--- config.mk ---
export PLATFORM = ihp-sg13g2
export DESIGN_NAME = mem_stage_flat
export DESIGN_NICKNAME = d
export VERILOG_FILES = /design/src/rtl/mem_stage_if.sv /design/src/rtl/mem_stage.sv /design/src/flat_wrapper.sv
export SDC_FILE = /design/constraint.sdc
export NUM_CORES = 1
export LEC_CHECK = 0
export BUFFER_PORTS_ARGS = -buffer_cell sg13g2_buf_4
export CORE_UTILIZATION = 53
export CTS_CLUSTER_SIZE = 7
export DETAILED_ROUTE_END_ITERATION = 7
export GPL_TIMING_DRIVEN = 0
export PLACE_DENSITY_LB_ADDON = 0.08
export SYNTH_ARGS = -nofsm -noshare
export SYNTH_HDL_FRONTEND = slang
export SYNTH_SLANG_ARGS = --single-unit
--- constraint.sdc ---
create_clock -name clk -period 2.2 [get_ports clk]
set_input_delay 0.22 -clock clk [delete_from_list [all_inputs] [get_ports clk]]
set_output_delay 0.22 -clock clk [all_outputs]
set_load 0.02 [all_outputs]
--- src/rtl/mem_stage_if.sv ---
// Handshake bundle between the EX/MEM latch, data memory and the MEM/WB latch.
interface mem_stage_if;
    logic         in_valid;
    logic [166:0] reg_ex_mem;
    logic         dmem_ready;
    logic [31:0]  drdata;
    logic         dmem_req;
    logic         dmem_we;
    logic [3:0]   dmem_be;
    logic [31:0]  daddr;
    logic [31:0]  dwdata;
    logic         stall;
    logic         mem_err;
    logic [166:0] reg_mem_wb;

    // Pipeline / memory side that drives the stage inputs
    modport master (
        output in_valid, reg_ex_mem, dmem_ready, drdata,
        input  dmem_req, dmem_we, dmem_be, daddr, dwdata, stall, mem_err, reg_mem_wb
    );

    // The memory stage itself
    modport slave (
        input  in_valid, reg_ex_mem, dmem_ready, drdata,
        output dmem_req, dmem_we, dmem_be, daddr, dwdata, stall, mem_err, reg_mem_wb
    );
endinterface

--- src/rtl/mem_stage.sv ---
// Memory pipeline stage: issues loads/stores, waits on memory with a bounded
// timeout, flags misaligned accesses and fills the MEM/WB latch.
module mem_stage (
    input  logic          clk,
    input  logic          rst,
    mem_stage_if.slave    bus
);
    typedef enum logic [0:0] {IDLE = 1'b0, WAIT = 1'b1} state_t;

    typedef struct packed {
        logic       is_load;
        logic       is_store;
        logic [1:0] size;      // 0 byte, 1 halfword, 2 word
    } dec_t;

    // Opcode decode for the memory ops; everything else is non-memory.
    function automatic dec_t decode_op(input logic [5:0] op);
        dec_t d;
        case (op)
            6'b001010, 6'b001101: d = '{1'b1, 1'b0, 2'd0};
            6'b001011, 6'b001110: d = '{1'b1, 1'b0, 2'd1};
            6'b001100:            d = '{1'b1, 1'b0, 2'd2};
            6'b001111:            d = '{1'b0, 1'b1, 2'd0};
            6'b010000:            d = '{1'b0, 1'b1, 2'd1};
            6'b010001:            d = '{1'b0, 1'b1, 2'd2};
            default:              d = '{1'b0, 1'b0, 2'd0};
        endcase
        return d;
    endfunction

    function automatic logic is_aligned(input logic [1:0] size, input logic [1:0] a);
        case (size)
            2'd0:    return 1'b1;
            2'd1:    return (a[0] == 1'b0);
            default: return (a == 2'b00);
        endcase
    endfunction

    function automatic logic [3:0] store_be(input logic [1:0] size, input logic [1:0] a);
        case (size)
            2'd0:    return 4'b0001 << a;
            2'd1:    return a[1] ? 4'b1100 : 4'b0011;
            default: return 4'b1111;
        endcase
    endfunction

    function automatic logic [31:0] store_data(input logic [1:0] size, input logic [31:0] d);
        case (size)
            2'd0:    return {4{d[7:0]}};
            2'd1:    return {2{d[15:0]}};
            default: return d;
        endcase
    endfunction

    // MEM/WB layout: we, eff addr, opcode, alu_out (= eff addr), rdata, imm, pc
    function automatic logic [166:0] build_wb(input logic we, input logic [31:0] addr,
                                              input logic [5:0] op, input logic [31:0] rdata,
                                              input logic [31:0] imm, input logic [31:0] pc);
        return {we, addr, op, addr, rdata, imm, pc};
    endfunction

    state_t         state_r;
    logic [7:0]     wait_cnt_r;
    logic [134:0]   hold_r;      // {we, addr, op, sdata, imm, pc} of the pending request
    logic [166:0]   wb_r;
    logic           err_r;

    logic [134:0]   ex_pack_s;
    logic [134:0]   cur_s;
    dec_t           dec_s;
    logic           is_mem_s;
    logic           aligned_s;
    logic           issue_s;
    logic           timeout_s;
    logic           req_s;
    logic [166:0]   done_wb_s;
    logic [166:0]   nonmem_wb_s;
    logic [166:0]   misalign_wb_s;
    logic           unused_rsvd_s;

    assign ex_pack_s     = {bus.reg_ex_mem[166:96], bus.reg_ex_mem[63:0]};
    assign unused_rsvd_s = ^bus.reg_ex_mem[95:64];

    // Select live or held request, decode it and drive the memory port.
    always_comb begin
        cur_s     = (state_r == WAIT) ? hold_r : ex_pack_s;
        dec_s     = decode_op(cur_s[101:96]);
        is_mem_s  = dec_s.is_load | dec_s.is_store;
        aligned_s = is_aligned(dec_s.size, cur_s[103:102]);
        if (state_r == WAIT) begin
            issue_s = 1'b1;
        end else begin
            issue_s = bus.in_valid & is_mem_s & aligned_s;
        end
        timeout_s = (state_r == WAIT) && (wait_cnt_r == 8'hFF) && !bus.dmem_ready;
        req_s     = !rst && issue_s;

        bus.dmem_req = req_s;
        bus.stall    = req_s && !bus.dmem_ready && !timeout_s;
        if (req_s) begin
            bus.dmem_we = dec_s.is_store;
            bus.dmem_be = dec_s.is_store ? store_be(dec_s.size, cur_s[103:102]) : 4'b1111;
            bus.daddr   = {cur_s[133:104], 2'b00};
            bus.dwdata  = dec_s.is_store ? store_data(dec_s.size, cur_s[95:64]) : 32'h0;
        end else begin
            bus.dmem_we = 1'b0;
            bus.dmem_be = 4'b0000;
            bus.daddr   = 32'h0;
            bus.dwdata  = 32'h0;
        end

        done_wb_s     = build_wb(cur_s[134] & dec_s.is_load, cur_s[133:102], cur_s[101:96],
                                 dec_s.is_load ? bus.drdata : 32'h0, cur_s[63:32], cur_s[31:0]);
        nonmem_wb_s   = build_wb(cur_s[134], cur_s[133:102], cur_s[101:96], 32'h0,
                                 cur_s[63:32], cur_s[31:0]);
        misalign_wb_s = build_wb(1'b0, cur_s[133:102], cur_s[101:96], 32'h0,
                                 cur_s[63:32], cur_s[31:0]);
    end

    // Stage FSM: IDLE issues or passes through, WAIT holds the request until ready or timeout.
    always_ff @(posedge clk) begin
        if (rst) begin
            state_r    <= IDLE;
            wait_cnt_r <= 8'd0;
            hold_r     <= '0;
            wb_r       <= '0;
            err_r      <= 1'b0;
        end else begin
            err_r <= 1'b0;
            case (state_r)
                IDLE: begin
                    if (!bus.in_valid) begin
                        wb_r <= '0;
                    end else if (!is_mem_s) begin
                        wb_r <= nonmem_wb_s;
                    end else if (!aligned_s) begin
                        wb_r  <= misalign_wb_s;
                        err_r <= 1'b1;
                    end else if (bus.dmem_ready) begin
                        wb_r <= done_wb_s;
                    end else begin
                        hold_r     <= ex_pack_s;
                        wait_cnt_r <= 8'd0;
                        state_r    <= WAIT;
                    end
                end
                WAIT: begin
                    if (bus.dmem_ready) begin
                        wb_r    <= done_wb_s;
                        state_r <= IDLE;
                    end else if (wait_cnt_r == 8'hFF) begin
                        wb_r    <= '0;
                        err_r   <= 1'b1;
                        state_r <= IDLE;
                    end else begin
                        wait_cnt_r <= wait_cnt_r + 8'd1;
                    end
                end
                default: begin
                    state_r <= IDLE;
                end
            endcase
        end
    end

    assign bus.reg_mem_wb = wb_r;
    assign bus.mem_err    = err_r;
endmodule
--- src/flat_wrapper.sv ---
// flat-port wrapper written by rule: the top's interface ports become plain ports
module mem_stage_flat 
  (clk, rst, bus_in_valid, bus_reg_ex_mem, bus_dmem_ready, bus_drdata, bus_dmem_req, bus_dmem_we, bus_dmem_be, bus_daddr, bus_dwdata, bus_stall, bus_mem_err, bus_reg_mem_wb);
  mem_stage_if bus_i ();
  input  logic clk;
  input  logic rst;
  input wire logic [$bits(bus_i.in_valid)-1:0] bus_in_valid;
  input wire logic [$bits(bus_i.reg_ex_mem)-1:0] bus_reg_ex_mem;
  input wire logic [$bits(bus_i.dmem_ready)-1:0] bus_dmem_ready;
  input wire logic [$bits(bus_i.drdata)-1:0] bus_drdata;
  output wire logic [$bits(bus_i.dmem_req)-1:0] bus_dmem_req;
  output wire logic [$bits(bus_i.dmem_we)-1:0] bus_dmem_we;
  output wire logic [$bits(bus_i.dmem_be)-1:0] bus_dmem_be;
  output wire logic [$bits(bus_i.daddr)-1:0] bus_daddr;
  output wire logic [$bits(bus_i.dwdata)-1:0] bus_dwdata;
  output wire logic [$bits(bus_i.stall)-1:0] bus_stall;
  output wire logic [$bits(bus_i.mem_err)-1:0] bus_mem_err;
  output wire logic [$bits(bus_i.reg_mem_wb)-1:0] bus_reg_mem_wb;
  assign bus_i.in_valid = bus_in_valid;
  assign bus_i.reg_ex_mem = bus_reg_ex_mem;
  assign bus_i.dmem_ready = bus_dmem_ready;
  assign bus_i.drdata = bus_drdata;
  assign bus_dmem_req = bus_i.dmem_req;
  assign bus_dmem_we = bus_i.dmem_we;
  assign bus_dmem_be = bus_i.dmem_be;
  assign bus_daddr = bus_i.daddr;
  assign bus_dwdata = bus_i.dwdata;
  assign bus_stall = bus_i.stall;
  assign bus_mem_err = bus_i.mem_err;
  assign bus_reg_mem_wb = bus_i.reg_mem_wb;
  mem_stage u_core (.clk(clk), .rst(rst), .bus(bus_i));
endmodule
==> Word-level counts from Yosys, hierarchy flattened <==
Memory sizes are Yosys's and may differ from the RTL's.
Index checks and enable logic that the tools add are counted.
{ "classes": {"add_sub_neg": 1, "eq_ne": 10, "shifts": 1, "muxes": 41, "n_bitwise": 7, "n_reduce_logical": 13} }
{ "op_table": {"columns": ["op", "n"], "rows": [
  ["two-way mux 167 bit", 6],
  ["one-hot mux 167 bit (2 select lines)", 1],
  ["two-way mux 135 bit", 1],
  ["two-way mux 32 bit", 4],
  ["one-hot mux 32 bit (2 select lines)", 1],
  ["two-way mux 8 bit", 6],
  ["two-way mux 4 bit", 4],
  ["one-hot mux 8 bit (2 select lines)", 1],
  ["two-way mux 1 bit", 13],
  ["adder 8 x 1 -> 8 bit (second input constant)", 1],
  ["equality test 8 bit (second input constant)", 1],
  ["!= test 2 bit (second input constant)", 4],
  ["one-hot mux 4 bit (2 select lines)", 1],
  ["one-hot mux 1 bit (2 select lines)", 3],
  ["AND reduction 6 bit", 1],
  ["logical AND 1 bit", 5],
  ["!= test 5 bit (second input constant)", 1],
  ["AND reduction 5 bit", 1],
  ["zero test 2 bit", 2],
  ["!= test 2 x 1 -> 1 bit (second input constant)", 2],
  ["<< shifter 1 x 2 -> 4 bit (first input constant)", 1],
  ["AND 1 bit", 3],
  ["zero test 1 bit", 3],
  ["!= test 3 bit (second input constant)", 1],
  ["4 further kinds", 6]
]} }
{ "word_totals": {"ff_bits": 312, "rom_bits": 128, "input_bits": 203, "elab_cells": 79, "mem_count": 1} }
{ "memory_table": {"columns": ["name", "words", "width", "rd", "rd_ports_with_merged_regs", "wr", "line_no", "source"], "rows": [
  ["(no name shown)", 32, 4, 1, 0, 0, "mem_stage.sv:19", "case (op)"]
]} }

==> Depth between registers and ports, before layout <==
Gate-level depths: netlist (run 1).
An unclocked memory read counts as a cell.
{ "depth": {"depth_word": 10, "ltp_mapped": 14} }

==> Least setup slack after synthesis (run 1) <==
OpenSTA, ideal clock, no wires.
{ "synth_timing": {"path_type": "register to register", "start": "reg u_core.state_r", "end": "reg u_core.wb_r[66] (netlist: u_core.bus.reg_mem_wb[66])", "setup_time_ns": 0.116, "arrival_time_ns": 1.748, "required_ns": 2.084, "slack_ns": 0.335, "stages_incl_launch_ff": 13, "path_buffers": 4, "synth_period_minus_slack_ns": 1.865, "cell_sequence": "dfrbpq_1 buf_8 mux2_2 xor2_1 nand3_1 a21oi_2 o21ai_1 buf_2 a21o_1 buf_4 nor4_2 buf_8 a21o_1"} }
{ "synth_between": {"elab_chain_cells": 9, "word_cells_on_any_way": 20, "cone_classes": "eq/ne (3); mux (10); bitwise (3); reduce/logical (3); memory (1)"} }
{ "synth_rtl": {"columns": ["item", "line_no", "source"], "rows": [
  ["start, declared", "mem_stage.sv:62", "state_t state_r;"],
  ["start signal, assigned", "mem_stage.sv:123", "state_r <= IDLE;"],
  ["start signal, assigned", "mem_stage.sv:144", "state_r <= WAIT;"],
  ["start signal, assigned", "mem_stage.sv:150", "state_r <= IDLE;"],
  ["two-way mux 135 bit", "mem_stage.sv:86", "cur_s = (state_r == WAIT) ? hold_r : ex_pack_s;"],
  ["memory read (32 x 4 bit)", null, null],
  ["two-way mux 4 bit", "mem_stage.sv:19", null],
  ["equality test 2 x 1 -> 1 bit, or another cell as far along", "mem_stage.sv:32", "case (size)"],
  ["one-hot mux 1 bit (2 select lines) / two-way mux 167 bit (equally long branches)", "mem_stage.sv:32, mem_stage.sv:139", null],
  ["two-way mux 167 bit", "mem_stage.sv:136", "end else if (!aligned_s) begin"],
  ["two-way mux 167 bit", "mem_stage.sv:134", "end else if (!is_mem_s) begin"],
  ["two-way mux 167 bit", "mem_stage.sv:132", "if (!bus.in_valid) begin"],
  ["one-hot mux 167 bit (2 select lines)", "mem_stage.sv:130", "case (state_r)"],
  ["end signal, assigned", "mem_stage.sv:135", "wb_r <= nonmem_wb_s;"],
  ["end signal, assigned", "mem_stage.sv:137", "wb_r <= misalign_wb_s;"],
  ["end signal, assigned", "mem_stage.sv:140", "wb_r <= done_wb_s;"],
  ["end, declared", "mem_stage.sv:65", "logic [166:0] wb_r;"]
]} }
Parallel ways exist; a longest one is shown, timed or not. The select of a mux whose other input is x is not followed.
A chain may end at the register's enable or synchronous reset.

==> Worst setup path in the final report (run 1) <==
{ "layout_timing": {"start": "reg u_core.state_r", "end": "out bus_daddr[27]"} }
{ "layout_between": {"elab_chain_cells": 9, "word_cells_on_any_way": 14, "cone_classes": "eq/ne (1); mux (5); bitwise (4); reduce/logical (3); memory (1)"} }
{ "layout_rtl": {"columns": ["item", "line_no", "source"], "rows": [
  ["two-way mux 135 bit", "mem_stage.sv:86", null],
  ["memory read (32 x 4 bit)", null, null],
  ["two-way mux 4 bit", "mem_stage.sv:19", null],
  ["equality test 2 x 1 -> 1 bit, or another cell as far along", "mem_stage.sv:32", null],
  ["one-hot mux 1 bit (2 select lines) / AND 1 bit (equally long branches)", "mem_stage.sv:32, mem_stage.sv:93", null],
  ["AND 1 bit", "mem_stage.sv:93", "issue_s = bus.in_valid & is_mem_s & aligned_s;"],
  ["two-way mux 1 bit", "mem_stage.sv:90", "if (state_r == WAIT) begin"],
  ["logical AND 1 bit", "mem_stage.sv:96", "req_s = !rst && issue_s;"],
  ["two-way mux 32 bit *", "mem_stage.sv:100", "if (req_s) begin"],
  ["end, declared", "flat_wrapper.sv:14", "output wire logic [$bits(bus_i.daddr)-1:0] bus_daddr;"]
]} }
Every way passes the cells marked *; elsewhere a longest branch is shown, timed or not.

==> results.yml, run 1 <==
place:
  gp_congestion: 0.5836
  dp_hpwl_um: 59670
  portBuffers: 406
  post_dp_cell_area_sq_um: 34390
synthesis:
  netlist_area_sq_um: 25480
  avgSynthCellArea_sq_um: 16.34
  synthCells: 1560
  synth_warnings: 1
  ys_ff_latch: 280
  ys_types: 33
  synth_ff_type: "dfrbpq_1"
  seq_area_frac_synth_pct: 53.83
final_layout:
  area_growth_pct: 51.99
  final_cell_mix: "buf_4 (360), nand2_1 (307), tiehi (280)"
  final_net_count: 2667
  antenna_cells: 0
  nFillCells: 1732
  drive_gt1_share_pct: 25.75
  fin_area_sq_um: 38730
  layout_commonest_cell: "buf_4"
timing:
  period_needed_ns: 2.393
  finalWorstSetupSlack_ns: -0.1928
  fin_tns_setup_ns: -10.10
  worst_slew_pin_slew_ns: 0.3335
  final-setup-viol-count: 76
  fmax_mhz: 417.9
  drv_fanout: 0
  finalHoldViolCount: 0
  finalCritPeriodShare_pct: 108.8
  drv_slew: 0
  timing.hold.ws_ns: 0.08186
  skew_ns: 0.01569
  slew_headroom_pct: 86.70
  rsz0062_at_grt: "true"
drt:
  wl_um: 76960
  drt_iter0_drc: 1176
  avgRoutedWirePerCell_um: 31.26
  vias: 14820
  remaining_drc_errors: 0
  ant_nets: 0
  vias_per_cell: 6.018
  dr.pass1.iters: 5
clocking:
  cts_tree: "done"
  htree_levels: 3
  cts_made_buffers: 49
  cts-root-buf: "buf_8"
  clk_pin_slew_ns: 0.03
  cts.sinks: 280
  clkLatencyLatePin_ns: 0.31
  clockBufferDepth: 3
  cts_hold_buf: 0
worst_setup_path:
  crit_path_start_kind: "register"
  endpoint_kind: "output pin"
  cp_max_fo: 8
  crit_arrival_ns: 2.17
  crit_type: "register to output pin"
  crit_family: "buffers and inverters"
  slowest_delay_ns: 0.19
  cp_cell_sequence: "buf_8 > buf_16 > and2_1 > a22oi_1 > buf_2 > or2_1 > a21oi_2 > o21ai_1 > buf_2 > a21oi_2 > buf_1 > or2_2 > buf_8 > buf_16 > buf_16 > nor2_2 > buf_8"
  cpMaxStageDelayCell: "dfrbpq_2"
  cp.required_ns: 1.98
  crit_buf_inv: 9
die:
  fp.dieArea_sq_um: 64660
  initial_core_util_pct: 54.04
  placementRows: 57
  die_x_um: 254.3
  tap_cells: 0
  dieHeight_um: 254.3
  ioPinCount: 442
  coreArea_sq_um: 47160
grt:
  antenna_found_initial: 0
  grt_max_degree: 9
  grt_pass1_wl_um: 112700
  grt_overflow: 0
  grt_pass1_vias: 14720
  grt_use_total_pct: 15.14
power:
  p_leak_nw: 897.7
  p_total_mw: 12.73
  peakVddDrop_mv: 9.757
  p_per_area_nw_per_um2: 328.7
outcome:
  violations: "negative setup slack"
  outcome: "finished with violations"
worst_hold_path:
  hold_path.class: "input pin to register"
run:
  cap_violations: 0
## state kept, by name, summed over array words and instances (netlist names)
register,cells
u_core.bus.mem_err,1
u_core.bus.reg_mem_wb,135
u_core.hold_r,135
u_core.state_r,1
u_core.wait_cnt_r,8
## what timing repair did
item | in CTS | in global routing
setup buffers | 29 | 10
endpoints found under the hold margin | 0 | 0
pin swaps | 39 | 15
setup endpoints to repair | 346 | 298
resized for setup | 223 | 106
## report_power, final
part	internal, mW	switching, mW
Clock	2.93	1.56
Combinational	0.519	0.583
Sequential	7.07	0.0595
Total	10.5	2.20
## cell usage after synthesis (all sizes together), types with 4 or more instances
cell,number,share of area (%)
a21o,37,1.8
a21oi,212,7.6
a221oi,102,5.8
a22oi,13,0.55
and2,45,1.6
and3,37,1.8
buf,176,5.3
dfrbpq,280,54
inv,6,0.13
mux2,36,2.6
nand2,308,8.8
nand2b,5,0.18
nand3,5,0.18
nand3b,5,0.25
nor2,152,4.3
nor2b,6,0.21
nor3,104,3.7
nor4,4,0.21
o21ai,13,0.46
or2,5,0.18
## cell families after synthesis
family,after synthesis,share of synthesized area (%)
flops,280,53.83
simple gates,682,21.77
xor+xnor,1,0.05696
mux,36,2.570
other cells,2,0.05696
compound gates,377,16.24
buf+inv,182,5.475
## tightest hold or removal path, delay by kind of cell
family	cells	cell delay, ns
AND/OR/NAND/NOR	1	0.03
AO/OA/AOI/OAI	1	0.05
buffers and inverters	1	0.06
## final timing paths
check | startpoint | endpoint | slack (ns) | cells past startpoint
setup / recovery | u_core.state_r$_SDFF_PP0_ | bus_daddr[27] | -0.19 | 17
setup reg to reg | u_core.state_r$_SDFF_PP0_ | u_core.bus.reg_mem_wb[72]$_SDFFE_PP0P_ | -0.04 | 17
hold reg to reg | u_core.hold_r[59]$_SDFFE_PP0P_ | u_core.hold_r[59]$_SDFFE_PP0P_ | 0.30 | 2
hold / removal | bus_reg_ex_mem[18] | u_core.hold_r[18]$_SDFFE_PP0P_ | 0.08 | 3
## final cells by class
type / instances / area, sq um / share of cell area (%)
tie cells: 282 / 2047 / 5.284
clock buffers: 49 / 2027 / 5.233
repair buffers: 577 / 8564 / 22.11
flip-flops and latches: 280 / 13720 / 35.42
plain buffers: 172 / 1620 / 4.183
inverters: 6 / 48.99 / 0.1265
multi-input cells: 1096 / 10710 / 27.64
## per-layer routing
metal / share of wire (%) / GRT usage (%) / up-vias / wire [um]
Metal1: - / - / 7178 / -
Metal2: 50 / 38.09 / 6922 / 38410
Metal3: 43 / 23.41 / 708 / 33370
Metal4: 6.7 / 0.6292 / 8 / 5159
Metal5: 0.018 / 0 / - / 14
## per-stage QoR
step	utilization [%]	cells	worst slack, ns
global placement	70.84	2246	-0.05511
detailed placement	72.92	2381	-0.8645
floorplan	-	1840	0.3354
CTS	80.69	2456	-0.1583
finish	82.13	2462	-0.1928
global route	82.13	2462	-0.3300
Power figures use the tool's default switching activity.
==> inputs of run 2 (changes only) <==
--- a/config.mk
+++ b/config.mk
@@ -11,6 +11,7 @@
 export DETAILED_ROUTE_END_ITERATION = 7
 export GPL_TIMING_DRIVEN = 0
 export PLACE_DENSITY_LB_ADDON = 0.08
+export SETUP_SLACK_MARGIN = 0.4
 export SYNTH_ARGS = -nofsm -noshare
 export SYNTH_HDL_FRONTEND = slang
 export SYNTH_SLANG_ARGS = --single-unit
==> run 2 against run 1 <==
The flow still finishes with violations (negative setup slack). Hold slack worse by 0.0012 ns. Power is 2.9% higher. Clock power is 2% higher. First-iteration DRC count is 63% higher. Highest routed layer unchanged.
==> results.yml, run 2 (synthesis gave the netlist of run 1 again) <==
timing:
  period_needed_ns: 2.655
  final-setup-viol-count: 331
  finalHoldViolCount: 0
  finalWorstSetupSlack_ns: -0.4553
  timing.hold.ws_ns: 0.08063
  rsz0062_at_grt: "true"
  slew_headroom_pct: 86.11
  skew_ns: 0.01346
  finalCritPeriodShare_pct: 120.7
  fin_tns_setup_ns: -65.43
  drv_fanout: 0
  worst_slew_pin_slew_ns: 0.3483
  drv_slew: 0
  fmax_mhz: 376.6
place:
  gp_congestion: 0.5722
  place_ws_ns: -0.8694
  portBuffers: 406
  dp_hpwl_um: 60000
  dpl.cell_count: 2381
  post_dp_cell_area_sq_um: 34390
worst_setup_path:
  cpMostUsedCell: "buf_8"
  cp.required_ns: 1.98
  cpMaxStageDelayCell: "dfrbpq_2"
  cp_max_fo: 8
  slowest_delay_ns: 0.20
  crit_path_start_kind: "register"
  crit_type: "register to output pin"
  crit_arrival_ns: 2.44
  reg2reg_slack_ns: -0.44
  reg2regPathDepth: 25
  endpoint_kind: "output pin"
  cp_cell_sequence: "buf_8 > buf_16 > mux2_2 > buf_1 > buf_2 > or2_1 > nand3b_1 > nand3_1 > buf_1 > and2_1 > a21oi_2 > or3_1 > buf_8 > buf_8 > buf_16 > a21oi_2 > buf_4"
drt:
  drt_iter0_drc: 1919
  vias: 17060
  ant_nets: 0
  wl_um: 97250
  dr.pass1.iters: 5
  remaining_drc_errors: 0
  avgRoutedWirePerCell_um: 38.36
  vias_per_cell: 6.730
final_layout:
  layout_commonest_cell: "buf_4"
  area_growth_pct: 70.05
  final_net_count: 2736
  layout.cells.non_filler: 2535
  drive_gt1_share_pct: 35.46
  antenna_cells: 0
  final_cell_mix: "buf_4 (349), tiehi (280), dfrbpq_1 (279)"
  final_core_util_pct: 91.89
  fin_area_sq_um: 43340
grt:
  grt_max_degree: 9
  use_metal2_pct: 37.54
  antenna_found_initial: 0
  busiest_layer: "Metal2"
  grt_overflow: 0
  grt_pass1_vias: 14800
  grt_pass1_wl_um: 112300
  grt_use_total_pct: 15.11
  grt_use_metal4_pct: 0.8166
  use_metal3_pct: 23.61
die:
  ioPinCount: 442
  tap_cells: 0
  coreArea_sq_um: 47160
  die_x_um: 254.3
  fp.dieArea_sq_um: 64660
  dieHeight_um: 254.3
  initial_core_util_pct: 54.04
  placementRows: 57
clocking:
  clockBufferDepth: 3
  cts_made_buffers: 49
  clkLatencyLatePin_ns: 0.32
  cts-root-buf: "buf_8"
  cts.sinks: 280
  htree_levels: 3
  clk_pin_slew_ns: 0.03
  cts_hold_buf: 0
  cts_tree: "done"
worst_hold_path:
  holdPathStages: 3
  hold_path.class: "input pin to register"
power:
  p_leak_nw: 817.9
  p_per_area_nw_per_um2: 302.2
  p_total_mw: 13.10
  peakVddDrop_mv: 5.306
outcome:
  violations: "negative setup slack"
  outcome: "finished with violations"
run:
  cap_violations: 0
run 2: cell count changes in the layout (fill, tap and decap cells not counted), moves of 20 or more:
| cell | before | now |
|---|---|---|
| buf_1 | 248 | 228 |
| nand2_1 | 307 | 221 |
| a21oi_2 | 35 | 115 |
| buf_16 | 51 | 134 |
| a21oi_1 | 177 | 97 |
| nand2_2 | 1 | 87 |
run 2: area by class of cell:
cell class,count,area (sq um)
plain buffers,176,2769
repair buffers,642,11210
fillers,1063,3825
tie cells,282,2047
multi-input cells,1096,11490
inverters,6,39.92
clock buffers,53,2056
flip-flops and latches,280,13720
run 2: where the power goes:
part / switching (mW) / internal (mW) / total [mW]
sequential: 0.0663 / 7.07 / 7.14
combinational: 0.710 / 0.665 / 1.38
clock: 1.63 / 2.95 / 4.58
total: 2.40 / 10.7 / 13.1
run 2: timing repair:
action	CTS	global route
setup buffers	39	62
endpoints found under the setup margin	348	347
gates resized for setup	185	597
pin swaps	31	197
run 2: worst max-delay path, delay by kind of cell (launching register included):
kind | cells | cell delay, ns
flops | 1 | 0.20
compound gates | 2 | 0.17
buf+inv | 9 | 0.85
simple gates | 5 | 0.74
mux | 1 | 0.17
run 2: metal layers:
layer / part of all wire [%] / routed length (um) / vias to the layer above
Metal1: - / - / 7322
Metal2: 48 / 46310 / 8271
Metal3: 40 / 38460 / 1436
Metal4: 13 / 12270 / 31
Metal5: 0.23 / 219 / -
run 2: final timing paths:
kind / start / endpoint
hold reg to reg: u_core.hold_r[40]$_SDFFE_PP0P_ / u_core.hold_r[40]$_SDFFE_PP0P_
hold / removal: bus_reg_ex_mem[111] / u_core.hold_r[79]$_SDFFE_PP0P_
setup / recovery: u_core.state_r$_SDFF_PP0_ / bus_dwdata[19]
setup reg to reg: u_core.state_r$_SDFF_PP0_ / u_core.bus.mem_err$_SDFF_PP0_
==> inputs of run 3 (changes only) <==
==> constraint.sdc (replaced) <==
create_clock -name clk -period 2.2 [get_ports clk]
set_input_delay 0 -clock clk [delete_from_list [all_inputs] [get_ports clk]]
set_output_delay 0 -clock clk [all_outputs]
set_load 0.02 [all_outputs]
==> run 3 against run 2 <==
The flow now stops in global routing (5_1_grt). Synthesized cell count is the same. Area after synthesis is the same.
==> results.yml, run 3 <==
synthesis:
  synthCells: 1560
  synth_ff_type: "dfrbpq_1"
  yosys.area.top_type: "dfrbpq_1"
  yosys.area.top_type_share_pct: 53.83
  avgSynthCellArea_sq_um: 16.34
  ys_types: 33
  netlist_area_sq_um: 25480
  ys_ff_latch: 280
  seq_area_frac_synth_pct: 53.83
  synth_most_common_cell: "nand2_1"
  synth_area_leaders: "dfrbpq_1 (54%), nand2_1 (8.8%), a21oi_1 (7.5%), a221oi_1 (5.8%), buf_1 (4.7%)"
  synth_warnings: 1
  synth_common_cells: "nand2_1 (308), dfrbpq_1 (280), a21oi_1 (211), buf_1 (164), nor2_1 (152)"
clocking:
  cts-root-buf: "buf_8"
  cts.sinks: 280
  htree_levels: 3
  clockBufferDepth: 3
  cts_made_buffers: 49
timing:
  endpoint_type: "register input"
  postGrtWorstEndpoint: "u_core.bus.mem_err$_SDFF_PP0_/D"
die:
  initial_core_util_pct: 54.04
  ioPinCount: 442
  dieHeight_um: 254.3
  placementRows: 57
  die_x_um: 254.3
place:
  gp_congestion: 0.5722
  portBuffers: 406
  dp_hpwl_um: 60000
outcome:
  firstError: "[ERROR DPL-0038] Utilization greater than 100%, impossible to legalize"
  lastStage: "global routing (5_1_grt)"
  outcome: "aborted with a tool error"
grt:
  grt_max_degree: 9
[run 3: cell counts after synthesis]
Identical to the previous run, type by type.
[run 3: metrics by stage]
stage / hold slack, ns / worst slack [ns] / instances / utilization, % / cell area [sq um]
2_1_floorplan: 0.1058 / 0.4109 / 1840 / - / 27520
3_3_place_gp: 0.1728 / -0.004703 / 2246 / 70.84 / 33410
4_1_cts: 0.09426 / 0.03467 / 2680 / 92.04 / 43410
3_5_place_dp: 0.1775 / -0.8694 / 2381 / 72.92 / 34390
[run 3: repair_timing]
action / 4_1_cts
cloned: 0
resized for setup: 464
setup buffers: 78
hold endpoints to repair: 270
hold buffers: 168
pin swaps: 94
setup endpoints to repair: 348
[run 3: kinds of logic after synthesis]
kind of cell	Yosys count	synth area share, %
other cells	2	0.05696
simple gates	682	21.77
compound gates	377	16.24
buf+inv	182	5.475
flops	280	53.83
mux	36	2.570
xor+xnor	1	0.05696
==> inputs of run 4 (changes only) <==
--- a/config.mk
+++ b/config.mk
@@ -6,12 +6,10 @@
 export NUM_CORES = 1
 export LEC_CHECK = 0
 export BUFFER_PORTS_ARGS = -buffer_cell sg13g2_buf_4
-export CORE_UTILIZATION = 53
-export CTS_CLUSTER_SIZE = 7
+export CORE_UTILIZATION = 40
 export DETAILED_ROUTE_END_ITERATION = 7
 export GPL_TIMING_DRIVEN = 0
-export PLACE_DENSITY_LB_ADDON = 0.08
-export SETUP_SLACK_MARGIN = 0.4
+export PLACE_DENSITY_LB_ADDON = 0.15
 export SYNTH_ARGS = -nofsm -noshare
 export SYNTH_HDL_FRONTEND = slang
 export SYNTH_SLANG_ARGS = --single-unit
==> run 4 against run 3 <==
The flow now finishes without violations.
==> results.yml, run 4 (synthesis gave the netlist of run 1 again) <==
outcome:
  outcome: "completed"
drt:
  dr_wl_metal3_um: 36030
  vias: 14850
  vias_per_cell: 5.628
  avgRoutedWirePerCell_um: 29.68
  wl_metal2_um: 40010
  wl_um: 78290
  dr.pass1.iters: 5
  route.metal4.wl_um: 2203
  remaining_drc_errors: 0
  ant_nets: 0
  drt_iter0_drc: 825
timing:
  final-setup-viol-count: 0
  drv_fanout: 0
  finalCritPeriodShare_pct: 98.07
  slew_headroom_pct: 87.19
  fin_tns_setup_ns: 0
  drv_slew: 0
  finalWorstSetupSlack_ns: 0.04243
  finalHoldViolCount: 0
  worst_slew_pin_slew_ns: 0.3211
  period_needed_ns: 2.158
  fmax_mhz: 463.5
  skew_ns: 0.005708
  rsz0062_at_grt: "true"
worst_setup_path:
  worstSetupEndpoint: "bus_dwdata[6]"
  reg2reg_to: "u_core.hold_r[115]$_SDFFE_PP0P_"
  crit_type: "register to output pin"
  endpoint_kind: "output pin"
  reg2regPathDepth: 18
  startpoint: "u_core.state_r$_SDFF_PP0_"
  crit_arrival_ns: 2.16
  r2r-start: "u_core.state_r$_SDFF_PP0_"
  cp.required_ns: 2.20
  crit_path_start_kind: "register"
  cp_max_fo: 8
  reg2reg_slack_ns: 0.07
final_layout:
  nFillCells: 3086
  layout.cells.non_filler: 2638
  regArea_sq_um: 13720
  area_growth_pct: 59.38
  final_cell_mix: "buf_4 (407), nand2_1 (308), tiehi (280)"
  fin_area_sq_um: 40620
  antenna_cells: 0
  multiInputGateArea_sq_um: 10580
  drive_gt1_share_pct: 22.18
  final_net_count: 2838
  layout_commonest_cell: "buf_4"
clocking:
  clockBufferDepth: 3
  clkLatencyLatePin_ns: 0.31
  cts_tree: "done"
  cts-root-buf: "buf_8"
  cts.sinks: 280
  clk_pin_slew_ns: 0.03
  cts_made_buffers: 44
  htree_levels: 3
die:
  die_x_um: 287.4
  dieHeight_um: 287.4
  tap_cells: 0
  placementRows: 66
  ioPinCount: 442
  coreArea_sq_um: 62870
  fp.dieArea_sq_um: 82600
  initial_core_util_pct: 40.53
grt:
  grt_overflow: 0
  grt_use_total_pct: 11.97
  grt_pass1_wl_um: 113900
  grt_max_degree: 9
  antenna_found_initial: 0
  grt_pass1_vias: 15140
power:
  power_frac_seq_pct: 55.2
  p_leak_nw: 1743
  peakVddDrop_mv: 17.63
  switching_power_mw: 2.260
  p_per_area_nw_per_um2: 318.1
  internal_power_mw: 10.66
  combPwrFrac_pct: 9.9
  swShare_pct: 17.49
  clkPwrFrac_pct: 34.9
place:
  dp_hpwl_um: 61540
  post_dp_cell_area_sq_um: 34390
  place_ws_ns: -0.8051
  gp_congestion: 0.5736
  dpl.cell_count: 2381
  portBuffers: 406
run:
  cap_violations: 0
worst_hold_path:
  hold_path.class: "input pin to register"
run 4: area by class of cell:
cell class	count	share of cell area, %
Multi-Input combinational cell	1096	26.05
Sequential cell	280	33.78
Timing Repair Buffer	752	26.14
Buffer	173	3.918
Clock buffer	49	4.990
Tie cell	282	5.039
Inverter	6	0.08488
run 4: power by group through the flow:
stage / Clock, mW / Sequential (mW) / Combinational [mW]
after global routing: 4.73 / 7.14 / 1.37
after global placement: 0 / 7.18 / 0.950
final: 4.51 / 7.13 / 1.28
after detailed placement: 0 / 7.19 / 0.999
after CTS: 4.54 / 7.13 / 1.22
after floorplan: 0 / 7.23 / 0.384
run 4: timing repair:
| action | CTS | global route |
|---|---|---|
| hold buffers | 168 | 0 |
| pin swaps | 8 | 12 |
| gates resized for setup | 70 | 135 |
| endpoints found under the setup margin | 335 | 193 |
| hold endpoints to repair | 270 | 0 |
| setup buffers | 27 | 22 |
run 4: worst min path at each step:
stage | slack [ns] | endpoint | from | cells after the start
floorplan | 0.11 | u_core.hold_r[0]$_SDFFE_PP0P_ | bus_reg_ex_mem[0] | 2
global placement | 0.17 | u_core.hold_r[32]$_SDFFE_PP0P_ | bus_reg_ex_mem[32] | 3
detailed placement | 0.18 | u_core.hold_r[6]$_SDFFE_PP0P_ | bus_reg_ex_mem[6] | 3
CTS | 0.16 | u_core.bus.reg_mem_wb[166]$_SDFFE_PP0P_ | bus_in_valid | 5
global route | 0.16 | u_core.bus.reg_mem_wb[166]$_SDFFE_PP0P_ | bus_in_valid | 5
finish | 0.17 | u_core.bus.reg_mem_wb[30]$_SDFFE_PP0P_ | rst | 3
run 4: per-stage QoR:
step | hold WS (ns) | power, mW | util [%]
after global placement | 0.1747 | 8.132 | 53.14
after detailed placement | 0.1772 | 8.186 | 54.70
final | 0.1717 | 12.92 | 64.60
after global routing | 0.1638 | 13.24 | 64.60
after floorplan | 0.1058 | 7.613 | -
after CTS | 0.1556 | 12.89 | 63.03
run 4: worst max-delay path, cell delays in order, from the launching register on:
cell and delay [ns]:
dfrbpq_2 0.19, buf_8 0.08, buf_16 0.07, and2_1 0.07, a22oi_1 0.16, nand2b_1 0.12, a21oi_1 0.06, buf_2 0.11
o21ai_1 0.10, buf_2 0.14, a21oi_2 0.07, or3_2 0.25, buf_1 0.10, inv_2 0.05, buf_8 0.08, and2_1 0.11
buf_8 0.09
run 4: layer usage:
| metal | track usage, % | part of all wire [%] |
|---|---|---|
| Metal5 | 0 | 0.068 |
| Metal3 | 19.57 | 46 |
| Metal2 | 28.87 | 51 |
| Metal4 | 0.3116 | 2.8 |
